[src/rtl/router_fifo.sv]
// router_fifo : per-port output buffer of the 1x3 router.
// 16-entry byte FIFO that tags header bytes at write time and uses the tag
// on read to load a packet-length counter. data_out returns to zero once
// the last byte of a packet (its parity byte) has been delivered.
// Optional build macro: ROUTER_FIFO_STATUS_EN adds fifo_level and a sticky
// overflow_err output; without it neither port nor its logic exists.
module router_fifo #(
    parameter int DATA_W = 8,
    parameter int ADDR_W = 4
) (
    input  logic              clock,
    input  logic              reset,
    input  logic              soft_reset,
    input  logic              write_enb,
    input  logic              read_enb,
    input  logic              lfd_state,
    input  logic [DATA_W-1:0] data_in,
    output logic [DATA_W-1:0] data_out,
    output logic              full,
    output logic              empty,
    output logic              pkt_active
`ifdef ROUTER_FIFO_STATUS_EN
    ,
    output logic [ADDR_W:0]   fifo_level,
    output logic              overflow_err
`endif
);

    localparam int DEPTH = 2 ** ADDR_W;

    // Data payload storage; contents after reset are irrelevant because the
    // pointers define validity, so this array carries no reset.
    logic [DATA_W-1:0] r_mem [DEPTH];

    // Header tags live in flops so reset can clear them.
    logic [DEPTH-1:0]  r_tag;

    logic [ADDR_W:0]   r_wr_ptr;
    logic [ADDR_W:0]   r_rd_ptr;
    logic [6:0]        r_count;
    logic [DATA_W-1:0] r_data_out;

    logic [ADDR_W-1:0] w_wr_idx;
    logic [ADDR_W-1:0] w_rd_idx;
    logic              w_full;
    logic              w_empty;
    logic              w_wr_acc;
    logic              w_rd_acc;
    logic [DATA_W-1:0] w_rd_data;
    logic              w_rd_tag;
    logic [6:0]        w_hdr_count;

    assign w_wr_idx = r_wr_ptr[ADDR_W-1:0];
    assign w_rd_idx = r_rd_ptr[ADDR_W-1:0];

    // Flags come straight from the registered pointers; the extra MSB
    // distinguishes a full buffer from an empty one.
    assign w_empty = (r_wr_ptr == r_rd_ptr);
    assign w_full  = (w_wr_idx == w_rd_idx) && (r_wr_ptr[ADDR_W] != r_rd_ptr[ADDR_W]);

    // Both requests are judged against the start-of-cycle flags, so a write
    // into a full buffer is dropped even if a read frees a slot this cycle,
    // and a read from an empty buffer is ignored even if a write lands.
    assign w_wr_acc = write_enb && !w_full;
    assign w_rd_acc = read_enb && !w_empty;

    // Head entry, looked up combinationally so the counter can be loaded
    // in the same cycle the header is delivered.
    assign w_rd_data = r_mem[w_rd_idx];
    assign w_rd_tag  = r_tag[w_rd_idx];

    // Header bits [7:2] hold the payload length; +1 accounts for parity.
    assign w_hdr_count = {1'b0, w_rd_data[7:2]} + 7'd1;

    // Store incoming payload byte at the write index.
    always_ff @(posedge clock) begin
        if (w_wr_acc) begin
            r_mem[w_wr_idx] <= data_in;
        end
    end

    // One tag flop per entry, captured alongside the data and flushed by
    // either reset so stale headers can never be re-interpreted.
    generate
        for (genvar gi = 0; gi < DEPTH; gi++) begin : g_tag
            // Capture lfd_state for this entry when it is the write target.
            always_ff @(posedge clock or posedge reset) begin
                if (reset) begin
                    r_tag[gi] <= 1'b0;
                end else if (soft_reset) begin
                    r_tag[gi] <= 1'b0;
                end else if (w_wr_acc && (w_wr_idx == ADDR_W'(gi))) begin
                    r_tag[gi] <= lfd_state;
                end
            end
        end
    endgenerate

    // Write pointer advances on every accepted write; wraps naturally.
    always_ff @(posedge clock or posedge reset) begin
        if (reset) begin
            r_wr_ptr <= '0;
        end else if (soft_reset) begin
            r_wr_ptr <= '0;
        end else if (w_wr_acc) begin
            r_wr_ptr <= r_wr_ptr + 1'b1;
        end
    end

    // Read side: registered data_out, read pointer and packet counter.
    always_ff @(posedge clock or posedge reset) begin
        if (reset) begin
            r_rd_ptr   <= '0;
            r_count    <= '0;
            r_data_out <= '0;
        end else if (soft_reset) begin
            r_rd_ptr   <= '0;
            r_count    <= '0;
            r_data_out <= '0;
        end else if (w_rd_acc) begin
            r_rd_ptr   <= r_rd_ptr + 1'b1;
            r_data_out <= w_rd_data;
            if (w_rd_tag) begin
                r_count <= w_hdr_count;
            end else if (r_count != 7'd0) begin
                r_count <= r_count - 7'd1;
            end
        end else if (r_count == 7'd0) begin
            // Packet finished (or none in flight): park the bus at zero.
            r_data_out <= '0;
        end
    end

    assign data_out   = r_data_out;
    assign full       = w_full;
    assign empty      = w_empty;
    assign pkt_active = (r_count != 7'd0);

`ifdef ROUTER_FIFO_STATUS_EN
    logic r_overflow;

    // Occupancy straight from the pointer difference; range 0..DEPTH.
    assign fifo_level = r_wr_ptr - r_rd_ptr;

    // Sticky flag: any write attempt against a full buffer.
    always_ff @(posedge clock or posedge reset) begin
        if (reset) begin
            r_overflow <= 1'b0;
        end else if (soft_reset) begin
            r_overflow <= 1'b0;
        end else if (write_enb && w_full) begin
            r_overflow <= 1'b1;
        end
    end

    assign overflow_err = r_overflow;
`endif

endmodule

[config.mk]
export PLATFORM = ihp-sg13g2
export DESIGN_NAME = router_fifo
export DESIGN_NICKNAME = d
export VERILOG_FILES = /design/src/rtl/router_fifo.sv
export SDC_FILE = /design/constraint.sdc
export NUM_CORES = 1
export LEC_CHECK = 0
export CAP_MARGIN = 20
export CORE_MARGIN = 22
export CORE_UTILIZATION = 33
export DETAILED_ROUTE_END_ITERATION = 8
export DONT_BUFFER_PORTS = 1
export SLEW_MARGIN = 10
export SYNTH_ARGS = -nofsm -noshare
export SYNTH_HDL_FRONTEND = slang
export SYNTH_SLANG_ARGS = --single-unit
[constraint.sdc]
create_clock -name clock -period 1.5 [get_ports clock]
set_input_delay 0.15 -clock clock [delete_from_list [all_inputs] [get_ports clock]]
set_output_delay 0.15 -clock clock [all_outputs]
set_load 0.02 [all_outputs]
[ihp-sg13g2_excerpts/config.mk]
# Some lines of ihp-sg13g2/config.mk
# The design's config.mk overrides what is set with ?=.
export DONT_USE_CELLS += \
sg13g2_lgcp_1 \
sg13g2_sighold \
sg13g2_slgcp_1 \
sg13g2_dfrbp_2
export MIN_ROUTING_LAYER    ?= Metal2
export MAX_ROUTING_LAYER    ?= Metal5
[ihp-sg13g2_excerpts/tech.lef]
# Some lines of ihp-sg13g2/lef/sg13g2_tech.lef
LAYER Metal2
  TYPE ROUTING ;
  DIRECTION VERTICAL ;
  PITCH 0.48 ;
  WIDTH 0.20 ;
END Metal2
LAYER Metal3
  TYPE ROUTING ;
  DIRECTION HORIZONTAL ;
  PITCH 0.42 ;
  WIDTH 0.20 ;
END Metal3
LAYER Metal4
  TYPE ROUTING ;
  DIRECTION VERTICAL ;
  PITCH 0.48 ;
  WIDTH 0.20 ;
END Metal4
LAYER Metal5
  TYPE ROUTING ;
  DIRECTION HORIZONTAL ;
  PITCH 0.42 ;
  WIDTH 0.20 ;
END Metal5
# Some lines of ihp-sg13g2/lef/sg13g2_stdcell.lef
SITE CoreSite
  CLASS CORE ;
  SIZE 0.48 BY 3.78 ;
END CoreSite
[ihp-sg13g2_excerpts/setRC.tcl]
# Some lines of ihp-sg13g2/setRC.tcl
# kohm/um and pF/um, for estimates until the routed wires are extracted.
set_layer_rc -layer Metal2 -resistance 2.53519E-03 -capacitance 1.69121E-04
set_layer_rc -layer Metal3 -resistance 1.54329E-03 -capacitance 1.82832E-04
set_layer_rc -layer Metal4 -resistance 6.31424E-04 -capacitance 1.66454E-04
set_layer_rc -layer Metal5 -resistance 6.84051E-04 -capacitance 8.57431E-05
set_wire_rc -signal -resistance 2.07259E-03 -capacitance 1.73072E-04
set_wire_rc -clock -resistance 2.48603E-03 -capacitance 1.44812E-04
[ihp-sg13g2_excerpts/cells.lib]
/* Parts of the Liberty data used for synthesis and timing (excerpt, values as in the source).
   Cells: for some kinds of gate, the type with the most total area after synthesis of the first
   run. Some cells of the worst setup path after layout of the first run are included. Some of that
   path's arcs have their delay table, with only the index points near the path's slews and loads.
   Where several tables fit an arc's edges, the slowest sets its delay; tables that set no delay on
   this path are left out. Further tables are examples, with their first few index points only.
   Everything else is left out. */
/* ihp-sg13g2/lib/sg13g2_stdcell_typ_1p20V_25C.lib */
library (sg13g2_stdcell_typ_1p20V_25C) {
  delay_model : table_lookup;
  capacitive_load_unit (1,pf);
  leakage_power_unit : "1pW";
  time_unit : "1ns";
  voltage_unit : "1V";
  nom_temperature : 25;
  nom_voltage : 1.2;
  operating_conditions (sg13g2_stdcell_typ_1p20V_25C) {
    process : 1;
    temperature : 25;
    voltage : 1.2;
  }
  power_lut_template (POWER_7x7ds1) {
    variable_1 : input_transition_time;
    variable_2 : total_output_net_capacitance;
  }
  lu_table_template (TIMING_DELAY_7x7ds1) {
    variable_1 : input_net_transition;
    variable_2 : total_output_net_capacitance;
  }
  power_lut_template (passive_POWER_7x1ds1) {
    variable_1 : input_transition_time;
  }
  cell (sg13g2_a21oi_1) {
    area : 9.072;
    cell_leakage_power : 114.477;
    pin (Y) {
      direction : "output";
      function : "!((A1*A2)+B1)";
    }
    pin (A1) {
      direction : "input";
      capacitance : 0.00301392;
    }
    pin (A2) {
      direction : "input";
      capacitance : 0.00304949;
    }
    pin (B1) {
      direction : "input";
      capacitance : 0.00287829;
    }
  }
  cell (sg13g2_buf_16) {
    area : 45.36;
    pin (X) {
      direction : "output";
      function : "A";
      timing () {
        related_pin : "A";
        timing_sense : positive_unate;
        timing_type : combinational;
        cell_rise (TIMING_DELAY_7x7ds1) {
          index_1 ("0.0186, 0.0966");
          index_2 ("0.001, 0.3744");
          values ( \
            "0.0559696, 0.129942", \
            "0.09361, 0.168776" \
          );
        }
      }
    }
    pin (A) {
      direction : "input";
      capacitance : 0.0170499;
    }
  }
  cell (sg13g2_buf_8) {
    area : 23.5872;
    cell_leakage_power : 692.69;
    pin (X) {
      direction : "output";
      function : "A";
      timing () {
        related_pin : "A";
        timing_sense : positive_unate;
        timing_type : combinational;
        cell_rise (TIMING_DELAY_7x7ds1) {
          index_1 ("0.0186, 0.0966");
          index_2 ("0.001, 0.1872, 0.312");
          values ( \
            "0.0558704, 0.128711, 0.172578", \
            "0.0936785, 0.167695, 0.211413" \
          );
        }
      }
    }
    pin (A) {
      direction : "input";
      capacitance : 0.00856578;
    }
  }
  cell (sg13g2_dfrbpq_1) {
    area : 48.9888;
    cell_leakage_power : 510.516;
    pin (Q) {
      direction : "output";
      function : "IQ";
    }
    pin (CLK) {
      direction : "input";
      capacitance : 0.00276968;
      internal_power () {
        rise_power (passive_POWER_7x1ds1) {
          index_1 ("0.0186, 0.0966, 0.174");
          values ( \
            "0.0110468, 0.0106605, 0.0106869" \
          );
        }
      }
    }
    pin (D) {
      direction : "input";
      capacitance : 0.00141962;
    }
    pin (RESET_B) {
      direction : "input";
      capacitance : 0.00508666;
    }
    ff (IQ,IQN) {
      clear : "RESET_B'";
      clocked_on : "CLK";
      next_state : "D";
    }
  }
  cell (sg13g2_dfrbpq_2) {
    area : 50.8032;
    pin (Q) {
      direction : "output";
      function : "IQ";
      timing () {
        related_pin : "CLK";
        timing_sense : non_unate;
        timing_type : rising_edge;
        cell_rise (TIMING_DELAY_7x7ds1) {
          index_1 ("0.0186, 0.0966");
          index_2 ("0.001, 0.0468");
          values ( \
            "0.167479, 0.239245", \
            "0.205028, 0.276785" \
          );
        }
      }
    }
    pin (CLK) {
      direction : "input";
      capacitance : 0.00277906;
    }
    pin (D) {
      direction : "input";
      capacitance : 0.00142328;
    }
    pin (RESET_B) {
      direction : "input";
      capacitance : 0.00513072;
    }
    ff (IQ,IQN) {
      clear : "RESET_B'";
      clocked_on : "CLK";
      next_state : "D";
    }
  }
  cell (sg13g2_mux2_1) {
    area : 18.144;
    cell_leakage_power : 246.339;
    pin (X) {
      direction : "output";
      function : "(!S*A0)+(S*A1)";
      timing () {
        related_pin : "A0";
        timing_sense : positive_unate;
        timing_type : combinational;
        cell_fall (TIMING_DELAY_7x7ds1) {
          index_1 ("0.0186, 0.0966");
          index_2 ("0.001, 0.0234");
          values ( \
            "0.0971854, 0.171616", \
            "0.128783, 0.204304" \
          );
        }
      }
      internal_power () {
        related_pin : "S";
        rise_power (POWER_7x7ds1) {
          index_1 ("0.0186, 0.0966");
          index_2 ("0.001, 0.0234");
          values ( \
            "0.00907677, 0.00945737", \
            "0.00898543, 0.00934673" \
          );
        }
      }
    }
    pin (A0) {
      direction : "input";
      capacitance : 0.00278055;
    }
    pin (A1) {
      direction : "input";
      capacitance : 0.00288461;
    }
    pin (S) {
      direction : "input";
      capacitance : 0.00505031;
    }
  }
  cell (sg13g2_mux4_1) {
    area : 38.1024;
    pin (X) {
      direction : "output";
      function : "(A0*(!S0*!S1))+(A1*(S0*!S1))+(A2*(!S0*S1))+(A3*(S0*S1))";
      timing () {
        related_pin : "A2";
        timing_sense : positive_unate;
        timing_type : combinational;
        cell_fall (TIMING_DELAY_7x7ds1) {
          index_1 ("0.0186, 0.0966, 0.174");
          index_2 ("0.001, 0.0234");
          values ( \
            "0.169884, 0.250933", \
            "0.201829, 0.282889", \
            "0.227137, 0.308401" \
          );
        }
      }
    }
    pin (A0) {
      direction : "input";
      capacitance : 0.0027824;
    }
    pin (A1) {
      direction : "input";
      capacitance : 0.00275974;
    }
    pin (A2) {
      direction : "input";
      capacitance : 0.00278105;
    }
    pin (A3) {
      direction : "input";
      capacitance : 0.00284281;
    }
    pin (S0) {
      direction : "input";
      capacitance : 0.00824878;
    }
    pin (S1) {
      direction : "input";
      capacitance : 0.00501805;
    }
  }
  cell (sg13g2_nand3_1) {
    area : 9.072;
    pin (Y) {
      direction : "output";
      function : "!(A*B*C)";
      timing () {
        related_pin : "B";
        timing_sense : negative_unate;
        timing_type : combinational;
        cell_fall (TIMING_DELAY_7x7ds1) {
          index_1 ("0.0186, 0.0966");
          index_2 ("0.001, 0.0234");
          values ( \
            "0.0533148, 0.188643", \
            "0.0793009, 0.223065" \
          );
        }
      }
    }
    pin (A) {
      direction : "input";
      capacitance : 0.00287977;
    }
    pin (B) {
      direction : "input";
      capacitance : 0.00300949;
    }
    pin (C) {
      direction : "input";
      capacitance : 0.00297917;
    }
  }
  cell (sg13g2_o21ai_1) {
    area : 9.072;
    pin (Y) {
      direction : "output";
      function : "!((A1+A2)*B1)";
      timing () {
        related_pin : "B1";
        timing_sense : negative_unate;
        timing_type : combinational;
        when : "(!A1 * A2)";
        cell_rise (TIMING_DELAY_7x7ds1) {
          index_1 ("0.0186, 0.0966");
          index_2 ("0.001, 0.0234");
          values ( \
            "0.0262113, 0.103863", \
            "0.049992, 0.147256" \
          );
        }
      }
    }
    pin (A1) {
      direction : "input";
      capacitance : 0.00337155;
    }
    pin (A2) {
      direction : "input";
      capacitance : 0.0033406;
    }
    pin (B1) {
      direction : "input";
      capacitance : 0.00320963;
    }
  }
}
Cells and area after synthesis of the first run, for the excerpt's cell types
Cells by type
  dfrbpq_1: count 169, area of all instances 8279.1 sq um
  mux2_1: count 139, area of all instances 2522.0 sq um
  mux4_1: count 40, area of all instances 1524.1 sq um
  buf_8: count 20, area of all instances 471.7 sq um
  a21oi_1: count 28, area of all instances 254.0 sq um
  nand3_1: count 14, area of all instances 127.0 sq um
  o21ai_1: count 8, area of all instances 72.6 sq um
  types not in the excerpt (25): count 196, area of all instances 1986.4 sq um
  total: count 614, area of all instances 15237.0 sq um

Worst setup path after layout of the first run, arc by arc
With extracted wires. A load is pins plus wire; the timer also models wire resistance, so a delay can differ from the table's value at that load.
Start of the path
  kind: flip-flop to flip-flop
  clock arrival at the launching flip-flop: 0.3719 ns
Arc by arc
  dfrbpq_2: timing arc CLK to Q, edges rise to rise, wire delay to the input 0.0000 ns, input slew 0.0278 ns, load capacitance 0.0268 pF, arc delay 0.2122 ns
  buf_8: timing arc A to X, edges rise to rise, wire delay to the input 0.0003 ns, input slew 0.0657 ns, load capacitance 0.0193 pF, arc delay 0.0858 ns
  buf_16: timing arc A to X, edges rise to rise, wire delay to the input 0.0003 ns, input slew 0.0250 ns, load capacitance 0.1178 pF, arc delay 0.0800 ns
  buf_16: timing arc A to X, edges rise to rise, wire delay to the input 0.0048 ns, input slew 0.0429 ns, load capacitance 0.0270 pF, arc delay 0.0728 ns
  mux2_1: timing arc S to X, edges rise to fall, wire delay to the input 0.0002 ns, input slew 0.0216 ns, load capacitance 0.0059 pF, arc delay 0.1544 ns
  mux4_1: timing arc A2 to X, edges fall to fall, wire delay to the input 0.0000 ns, input slew 0.0425 ns, load capacitance 0.0159 pF, arc delay 0.2335 ns
  mux2_1: timing arc A0 to X, edges fall to fall, wire delay to the input 0.0004 ns, input slew 0.0789 ns, load capacitance 0.0098 pF, arc delay 0.1510 ns
  nand3_1: timing arc B to Y, edges fall to rise, wire delay to the input 0.0001 ns, input slew 0.0536 ns, load capacitance 0.0059 pF, arc delay 0.0574 ns
  buf_4: timing arc A to X, edges rise to rise, wire delay to the input 0.0001 ns, input slew 0.0539 ns, load capacitance 0.0249 pF, arc delay 0.1092 ns
  buf_1: timing arc A to X, edges rise to rise, wire delay to the input 0.0000 ns, input slew 0.0415 ns, load capacitance 0.0040 pF, arc delay 0.0681 ns
  nand3_1: timing arc B to Y, edges rise to fall, wire delay to the input 0.0000 ns, input slew 0.0266 ns, load capacitance 0.0038 pF, arc delay 0.0732 ns
  o21ai_1: timing arc B1 to Y, edges fall to rise, wire delay to the input 0.0000 ns, input slew 0.0829 ns, load capacitance 0.0022 pF, arc delay 0.0509 ns
End of the path
  arrival: 1.7269 ns
  required time: 1.7420 ns
  slack: 0.0152 ns

==> run metrics, run 1 <==
status=finished with violations; failing checks=fanout limit; Critical path origin=r_rd_ptr[1]; max frequency=673 MHz; Post-synth top cells=dfrbpq_1, mux2_1, mux4_1, a21oi_1, buf_1; Max FO, Critical Path=8; count leader, synth=dfrbpq_1; Mapped Cells=614; Least-Margin Pin Slew=0.294 ns; chip height=259 um; post-synth top area cell=dfrbpq_1; CTS tree=done; final routed DRC violation total=0; largest net degree at the start of global routing=45; Startpoint Class=register; power per cell area=714 mW/mm2; vias post-DR=5,317; Crit path arrival time=1.73 ns; Core Rows=56; synth top area cells=dfrbpq_1, mux2_1, mux4_1; Cell Area, Synth=0.0152 mm2; fin util=41.1%; gr usage total=5.32%; Worst VDD drop=5880 uV; Initial Util=33.5%; Worst R2R Start=r_rd_ptr[1]; pins over their fanout limit=1; Slew Limit Fails=0; post-synthesis register bit count=169; fin crit period=1.48 ns; Netlist cell types=32; io pins=25; cell family with most CP delay=multiplexers; Nets=889; Via density=6.03; Final HPWL DP=18,300 um; area occupied by multi-input gates=0.00605 mm2; critical path type=reg2reg; initial antenna violation count=0; Remaining Overflow, GRT=0; syn avg cell area=24.8 um2; Slowest-stage cell, CP=mux4_1; Final Hold Fails=0; # Taps=0; fin crit share=99.0%; sequential share of the synthesized area=54.3%; Worst Hold Class=in2reg; routed wire length=26,900 um; CTS Root Cell=buf_8; WHS=0.0142 ns; required time worst endpoint=1.74 ns; Antenna Violating Nets Remaining=0; share of cells above drive strength 1=14.5%; latest clock arrival within the worst-skew pair=0.38 ns; # fillers=2,628; Synth warnings=1; worst path cell trace=buf_8 -> buf_16 -> buf_16 -> mux2_1 -> mux4_1 -> mux2_1 -> nand3_1 -> buf_4 -> buf_1 -> nand3_1 -> o21ai_1; Final Setup Violations=0; Leakage Power=1810 nW; CTS clk-pin slew, worst paths=0.03 ns; CP endpoint kind=register; slowest stage delay, CP=0.23 ns; # diodes=0; Power Total=13.3 mW; Max Cap Violations=0; routability cong.=0.461; Placement Cell Area=0.0164 mm2; RSZ-0062 raised after global routing=true; first-pass GRT wire length=40,400 um; number of global-route vias before repair=5,706; Max-slew headroom=88.3%; Worst R2R Setup Slack=0.02 ns; 1st-iter DRT viols=227; Yosys top cell area share=54.3%; H-Tree Depth=5; drt wl/cell=30.5 um; Main synth FF type=dfrbpq_1; die width=259 um; min-delay src=write_enb; worst path bufs/invs=5; total CTS buffers=49; Max Clock Skew=0.0115 ns; fin area=0.0186 mm2; area grow syn2layout=22.4%; Seq. cell area=0.00829 mm2; IO Port Bufs=0; die area=0.0670 mm2; clk buf depth=3; core box area=0.0454 mm2; DR pass1 iterations=4; CTS Sinks=169
sequential cells by signal, summed over array words and instances (netlist names):
name and cells:
r_mem 128, r_tag 16, data_out 8, r_count 7, r_rd_ptr 5, r_wr_ptr 5
layer usage:
layer / vias up / global-route usage [%] / routed length, um
Metal5: - / 0 / 18
Metal3: 52 / 8.96 / 12600
Metal1: 2807 / - / -
Metal4: 4 / 0 / 248
Metal2: 2454 / 12.7 / 14000
where the power goes:
| part | total (mW) | internal (mW) | switching [mW] |
|---|---|---|---|
| sequential | 6.83 | 6.66 | 0.168 |
| clock | 4.65 | 3.18 | 1.47 |
| combinational | 1.84 | 1.05 | 0.792 |
path summary, 6_finish.rpt:
check	end	cells past startpoint
setup reg to reg	r_count[3]	11
hold reg to reg	r_tag[10]	2
setup / recovery	r_count[3]	11
min in group asynchronous	r_rd_ptr[4]	1
hold / removal	r_wr_ptr[1]	4
max in group asynchronous	r_tag[3]	2
tightest hold or removal path: stages:
cell and delay (ns):
inv_1 0.02, a21oi_1 0.06, nand3_1 0.06, a21oi_1 0.05
through the flow:
step                TNS (ns)  cells  setup WS [ns]
finish                     0    882         0.0152
global route          -0.167    882        -0.0775
CTS                        0    851        0.00601
detailed placement    -0.857    781         -0.219
global placement    -0.00516    780       -0.00516
floorplan                  0    741          0.148
logic make-up after synthesis:
group,Yosys count,share of synthesized area (%)
muxes,179,26.6
DFF,169,54.3
xor gates and xnor gates,17,1.62
other,1,0.0476
buffers and inverters,75,6.13
and+or+nand+nor,121,7.93
AOI/OAI and AO/OA,52,3.38
repair_timing:
item / CTS / global route
pin swaps: 3 / 14
endpoints found under the setup margin: 35 / 92
hold buffers: 10 / 0
gates resized for setup: 8 / 45
endpoints found under the hold margin: 169 / 0
setup buffers: 2 / 12
area by class of cell:
type | instances | area share, %
inverters | 9 | 0.282
clock inverters | 9 | 0.263
tie cells | 128 | 4.98
repair buffers | 149 | 9.49
flip-flops and latches | 169 | 44.4
multi-input cells | 369 | 32.5
clock buffers | 49 | 8.07
cell usage in the layout (no fill, tap or decap), drive strengths merged:
master         n
nand2         26
nor4          15
and2           5
dfrbpq       169
or4            4
a221oi         1
inv           18
a22oi          9
a21oi         28
nand2b        17
o21ai          8
and3           1
xor2           8
nor2          16
and4           2
or2            1
nand3         14
mux2         139
nor2b         10
nand4          6
mux4          40
a21o           6
buf          188
nor3           2
nand3b         2
xnor2          9
dlygate4sd3   10
tiehi        128
No activity file was read; power rests on OpenSTA's default activity.
==> run 2: changes to the inputs <==
CAP_MARGIN = unset   (was 20)
clock period = 1.3 ns   (was 1.5 ns; I/O delays follow)
==> run 2 against run 1 <==
Compared with the run above:
- fmax fell by 0.15%
- total power rose by 18%
- first-iteration DRC count down 4.0%
- global-route usage increased by 0.30 points
- critical path depth is the same
- critical path type unchanged
- the flow finishes with violations (hold timing, fanout limit, setup timing)
==> run metrics, run 2 (synthesis gave the netlist of run 1 again) <==
core box area=0.0454 mm2; Largest Register=r_mem; Antenna Violating Nets Remaining=0; critical path type=reg2reg; WHS=-0.111 ns; die area=0.0670 mm2; Metal3 Use GR=9.28%; CTS Root Cell=buf_8; Via density=6.01; GR peak layer=Metal2; Startpoint Class=register; Core Rows=56; first-pass GRT wire length=42,100 um; CTS Sinks=169; Max-slew headroom=84.5%; clk buf depth=3; largest net degree at the start of global routing=45; latest clock arrival within the worst-skew pair=0.38 ns; most common cell after layout, fill and taps aside=dfrbpq_1; RSZ-0062 raised after global routing=true; Power Total=15.7 mW; grt Metal2 use=13.7%; Remaining Overflow, GRT=0; CP endpoint kind=register; drt wl/cell=31.0 um; vias post-DR=5,401; Final Setup Violations=164; chip height=259 um; Initial Util=33.5%; cell family with most CP delay=buffers and inverters; Metal4 Use GR=0%; CP dominant cell by count=buf_8; worst path bufs/invs=5; Max FO, Critical Path=7; number of global-route vias before repair=5,850; worst path cell trace=buf_8 -> buf_2 -> buf_8 -> buf_16 -> mux4_1 -> a22oi_1 -> and2_2 -> buf_8 -> nand4_1 -> a21oi_1 -> a21o_1; DP Cell Count=797; 1st-iter DRT viols=218; # Taps=0; die width=259 um; DR pass1 iterations=4; final routed DRC violation total=0; fin crit share=114%; fin crit period=1.49 ns; max frequency=672 MHz; Final Hold Fails=32; io pins=25; failing checks=hold timing, fanout limit, setup timing; Least-Margin Pin Slew=0.389 ns; CTS clk-pin slew, worst paths=0.03 ns; Power Internal=12.8 mW; Net Switching=2.90 mW; fin cells=898; Final HPWL DP=19,200 um; most frequent cells in the layout=dfrbpq_1, mux2_1, tiehi; area grow syn2layout=28.2%; switching share of power=18.4%; IO Port Bufs=0; Leakage Power=1780 nW; pins over their fanout limit=4; initial antenna violation count=0; slowest stage delay, CP=0.18 ns; Seq pwr share=50.1%; H-Tree Depth=5; Slew Limit Fails=0; worst slack, placed=-0.274 ns; max FFs per register=128; routed wire length=27,800 um; share of cells above drive strength 1=20.5%; status=finished with violations; Max Clock Skew=0.00533 ns; power per cell area=806 mW/mm2; Worst Hold Class=in2reg; required time worst endpoint=1.56 ns; total CTS buffers=49; routability cong.=0.459; Nets=905; Crit path arrival time=1.75 ns; Setup WS post-layout=-0.187 ns; clock share of power=34.2%; Slowest-stage cell, CP=dfrbpq_1; CTS tree=done; # diodes=0; Combinational Power Share=15.7%; Max Cap Violations=0; Worst VDD drop=6660 uV; gr usage total=5.62%
[run 2: changes by cell type in the layout (fill, tap and decap cells not counted), sizes merged]
cell         before  now
dlygate4sd3      10    9
buf             188  205
[run 2: metrics by stage]
step	hold WS, ns	util, %	TNS, ns	cell area [um2]
after detailed placement	0.206	37.0	-25.61	16800
after CTS	-0.195	41.9	-16.50	19000
after floorplan	0.282	-	-0.0614	16200
after global placement	0.203	37.0	-21.29	16800
final	-0.111	43.0	-20.65	19500
after global routing	-0.138	43.0	-34.32	19500
[run 2: power groups by stage]
stage	Combinational, mW	Clock (mW)	Sequential [mW]
2_1_floorplan	1.57	0	7.87
3_3_place_gp	2.01	0	7.93
3_5_place_dp	2.02	0	7.94
4_1_cts	2.25	5.43	7.89
5_1_grt	2.65	5.70	7.92
6_report	2.47	5.39	7.88
[run 2: per-layer routing]
layer / wire length (um) / part of all wire (%)
Metal5: 0 / 0
Metal4: 207 / 0.74
Metal3: 12600 / 45
Metal2: 15000 / 54
[run 2: timing repair]
item,4_1_cts,5_1_grt
pin swaps,32,35
endpoints found under the setup margin,162,172
endpoints found under the hold margin,172,89
setup buffers,21,15
gates resized for setup,59,38
hold buffers,6,4
[run 2: worst paths after layout]
check,cells after the start,startpoint,to,slack (ns)
min in group asynchronous,2,reset,r_wr_ptr[4],0.37
hold reg to reg,2,r_tag[6],r_tag[6],0.30
setup / recovery,11,r_rd_ptr[1],r_count[4],-0.19
max in group asynchronous,4,reset,r_count[6],0.49
setup reg to reg,11,r_rd_ptr[1],r_count[4],-0.19
hold / removal,1,data_in[4],r_mem[13][4],-0.11
[run 2: layout make-up]
class	instances	area [um2]
multi-input cells	369	6160
inverters	9	54.4
fillers	2577	25900
tie cells	128	929
flip-flops and latches	169	8280
clock buffers	49	1500
repair buffers	165	2560
clock inverters	9	49.0
==> run 3: changes to the inputs <==
SKIP_LAST_GASP = 1   (was unset)
==> run 3 against run 2 <==
Compared with the run above:
- the flow still finishes with violations (hold timing, fanout limit, setup timing)
- sequential power is essentially flat
- total power is essentially flat
- core utilization is essentially flat
- sequential cell count is the same
- setup slack lost 0.0034 ns
- via count grew 0.30%
- final cell count grew 0.11%
- global-route usage is the same
- fmax shrank 0.23%
- hold slack gained 0.0011 ns
- critical endpoint unchanged
- largest cell class unchanged
==> run metrics, run 3 (synthesis gave the netlist of run 1 again) <==
required time worst endpoint=1.56 ns; gr usage total=5.62%; pins over their fanout limit=4; Via density=6.03; Max Clock Skew=0.00568 ns; RSZ-0062 raised after global routing=true; # diodes=0; fin util=43.0%; slowest stage delay, CP=0.19 ns; min-delay src=data_in[2]; power per cell area=806 mW/mm2; clk buf depth=3; status=finished with violations; CP dominant cell by count=buf_8; routability cong.=0.459; Leakage Power=1780 nW; max frequency=671 MHz; die width=259 um; Worst VDD drop=7470 uV; CTS clk-pin slew, worst paths=0.03 ns; Final HPWL DP=19,200 um; initial antenna violation count=0; hold depth=1; core box area=0.0454 mm2; 1st-iter DRT viols=217; # Taps=0; number of global-route vias before repair=5,854; Critical path origin=r_rd_ptr[1]; Worst R2R Setup Slack=-0.19 ns; Crit path arrival time=1.75 ns; Setup WS post-layout=-0.191 ns; Nets=906; largest net degree at the start of global routing=45; Core Rows=56; most common cell after layout, fill and taps aside=dfrbpq_1; cell family with most CP delay=buffers and inverters; share of cells above drive strength 1=20.2%; Metal4 WL=295 um; worst path bufs/invs=5; worst path cell trace=buf_8 -> buf_2 -> buf_8 -> buf_16 -> mux4_1 -> a22oi_1 -> and2_2 -> buf_8 -> nand4_1 -> a21oi_1 -> a21o_1; CP endpoint kind=register; max FFs per register=128; DR pass1 iterations=4; Initial Util=33.5%; Final Hold Fails=32; failing checks=hold timing, fanout limit, setup timing; CTS tree=done; Hold EP=r_mem[0][2]; worst slack, placed=-0.274 ns; area grow syn2layout=28.1%; first-pass GRT wire length=42,100 um; Final Setup Violations=164; Max-slew headroom=84.2%; Slew Limit Fails=0; Least-Margin Pin Slew=0.397 ns; routed wire length=27,900 um; CP Depth=11; Max Cap Violations=0; CTS Root Cell=buf_8; Largest Register=r_mem; die area=0.0670 mm2; Startpoint Class=register; io pins=25; WL Metal3=12,600 um; critical path type=reg2reg; Max FO, Critical Path=7; Worst R2R Path Depth=11; IO Port Bufs=0; chip height=259 um; Worst Hold Class=in2reg; Antenna Violating Nets Remaining=0; fin crit share=115%; Remaining Overflow, GRT=0; drt wl/cell=31.1 um; reg-to-reg endpoint=r_count[4]; H-Tree Depth=5; most frequent cells in the layout=dfrbpq_1, mux2_1, tiehi; WHS=-0.110 ns; area occupied by multi-input gates=0.00616 mm2; vias post-DR=5,417; final routed DRC violation total=0; CTS Sinks=169; Seq. cell area=0.00828 mm2; latest clock arrival within the worst-skew pair=0.37 ns; Worst R2R Start=r_rd_ptr[1]; Slowest-stage cell, CP=dfrbpq_1; total CTS buffers=49; fin crit period=1.49 ns; # fillers=2,573; WL Metal2=15,000 um
[run 3: changes by cell type in the layout (fill, tap and decap cells not counted), sizes merged]
cell  before  now
buf      205  206
[run 3: worst max path at each step]
stage | to | slack [ns]
floorplan | r_count[4] | -0.01
global placement | r_mem[12][2] | -0.26
detailed placement | r_mem[12][3] | -0.27
CTS | r_mem[11][2] | -0.16
global route | r_count[4] | -0.30
finish | r_count[4] | -0.19
[run 3: final cells by class]
class	instances	area share [%]
clock buffer	49	7.70
timing repair buffer	166	13.1
multi-input combinational	369	31.5
clock inverter	9	0.251
tie	128	4.76
sequential	169	42.4
inverter	9	0.279
[run 3: repair_timing]
| item | CTS | global route |
|---|---|---|
| hold buffers | 6 | 4 |
| pin swaps | 30 | 32 |
| setup buffers | 21 | 14 |
| cloned | 0 | 0 |
| endpoints found under the setup margin | 162 | 172 |
| gates resized for setup | 54 | 39 |
| hold endpoints to repair | 172 | 89 |
[run 3: worst reg2reg max path: stages (launching register included)]
cell	delay [ns]
dfrbpq_1	0.19
buf_8	0.09
buf_2	0.08
buf_8	0.08
buf_16	0.07
mux4_1	0.12
a22oi_1	0.10
and2_2	0.18
buf_8	0.10
nand4_1	0.14
a21oi_1	0.13
a21o_1	0.09
[run 3: power by group]
part,total (mW),internal (mW),switching [mW]
clock network,5.38,3.67,1.71
logic,2.46,1.48,0.984
registers,7.88,7.68,0.200
total,15.7,12.8,2.90
[run 3: layer usage]
layer	up-vias	share of wire, %	global-route usage [%]
Metal1	2840	-	-
Metal2	2514	54	13.6
Metal3	61	45	9.29
Metal4	2	1.1	0
Metal5	-	0.061	0
[run 3: through the flow]
step                      area (um2)  instances  setup TNS [ns]  total power [mW]
after floorplan                16200        741         -0.0614              9.44
after global placement         16800        797          -21.29              9.94
after detailed placement       16800        797          -25.61              9.95
after CTS                      19000        878          -16.84              15.6
after global routing           19500        899          -34.48              16.3
final                          19500        899          -19.75              15.7
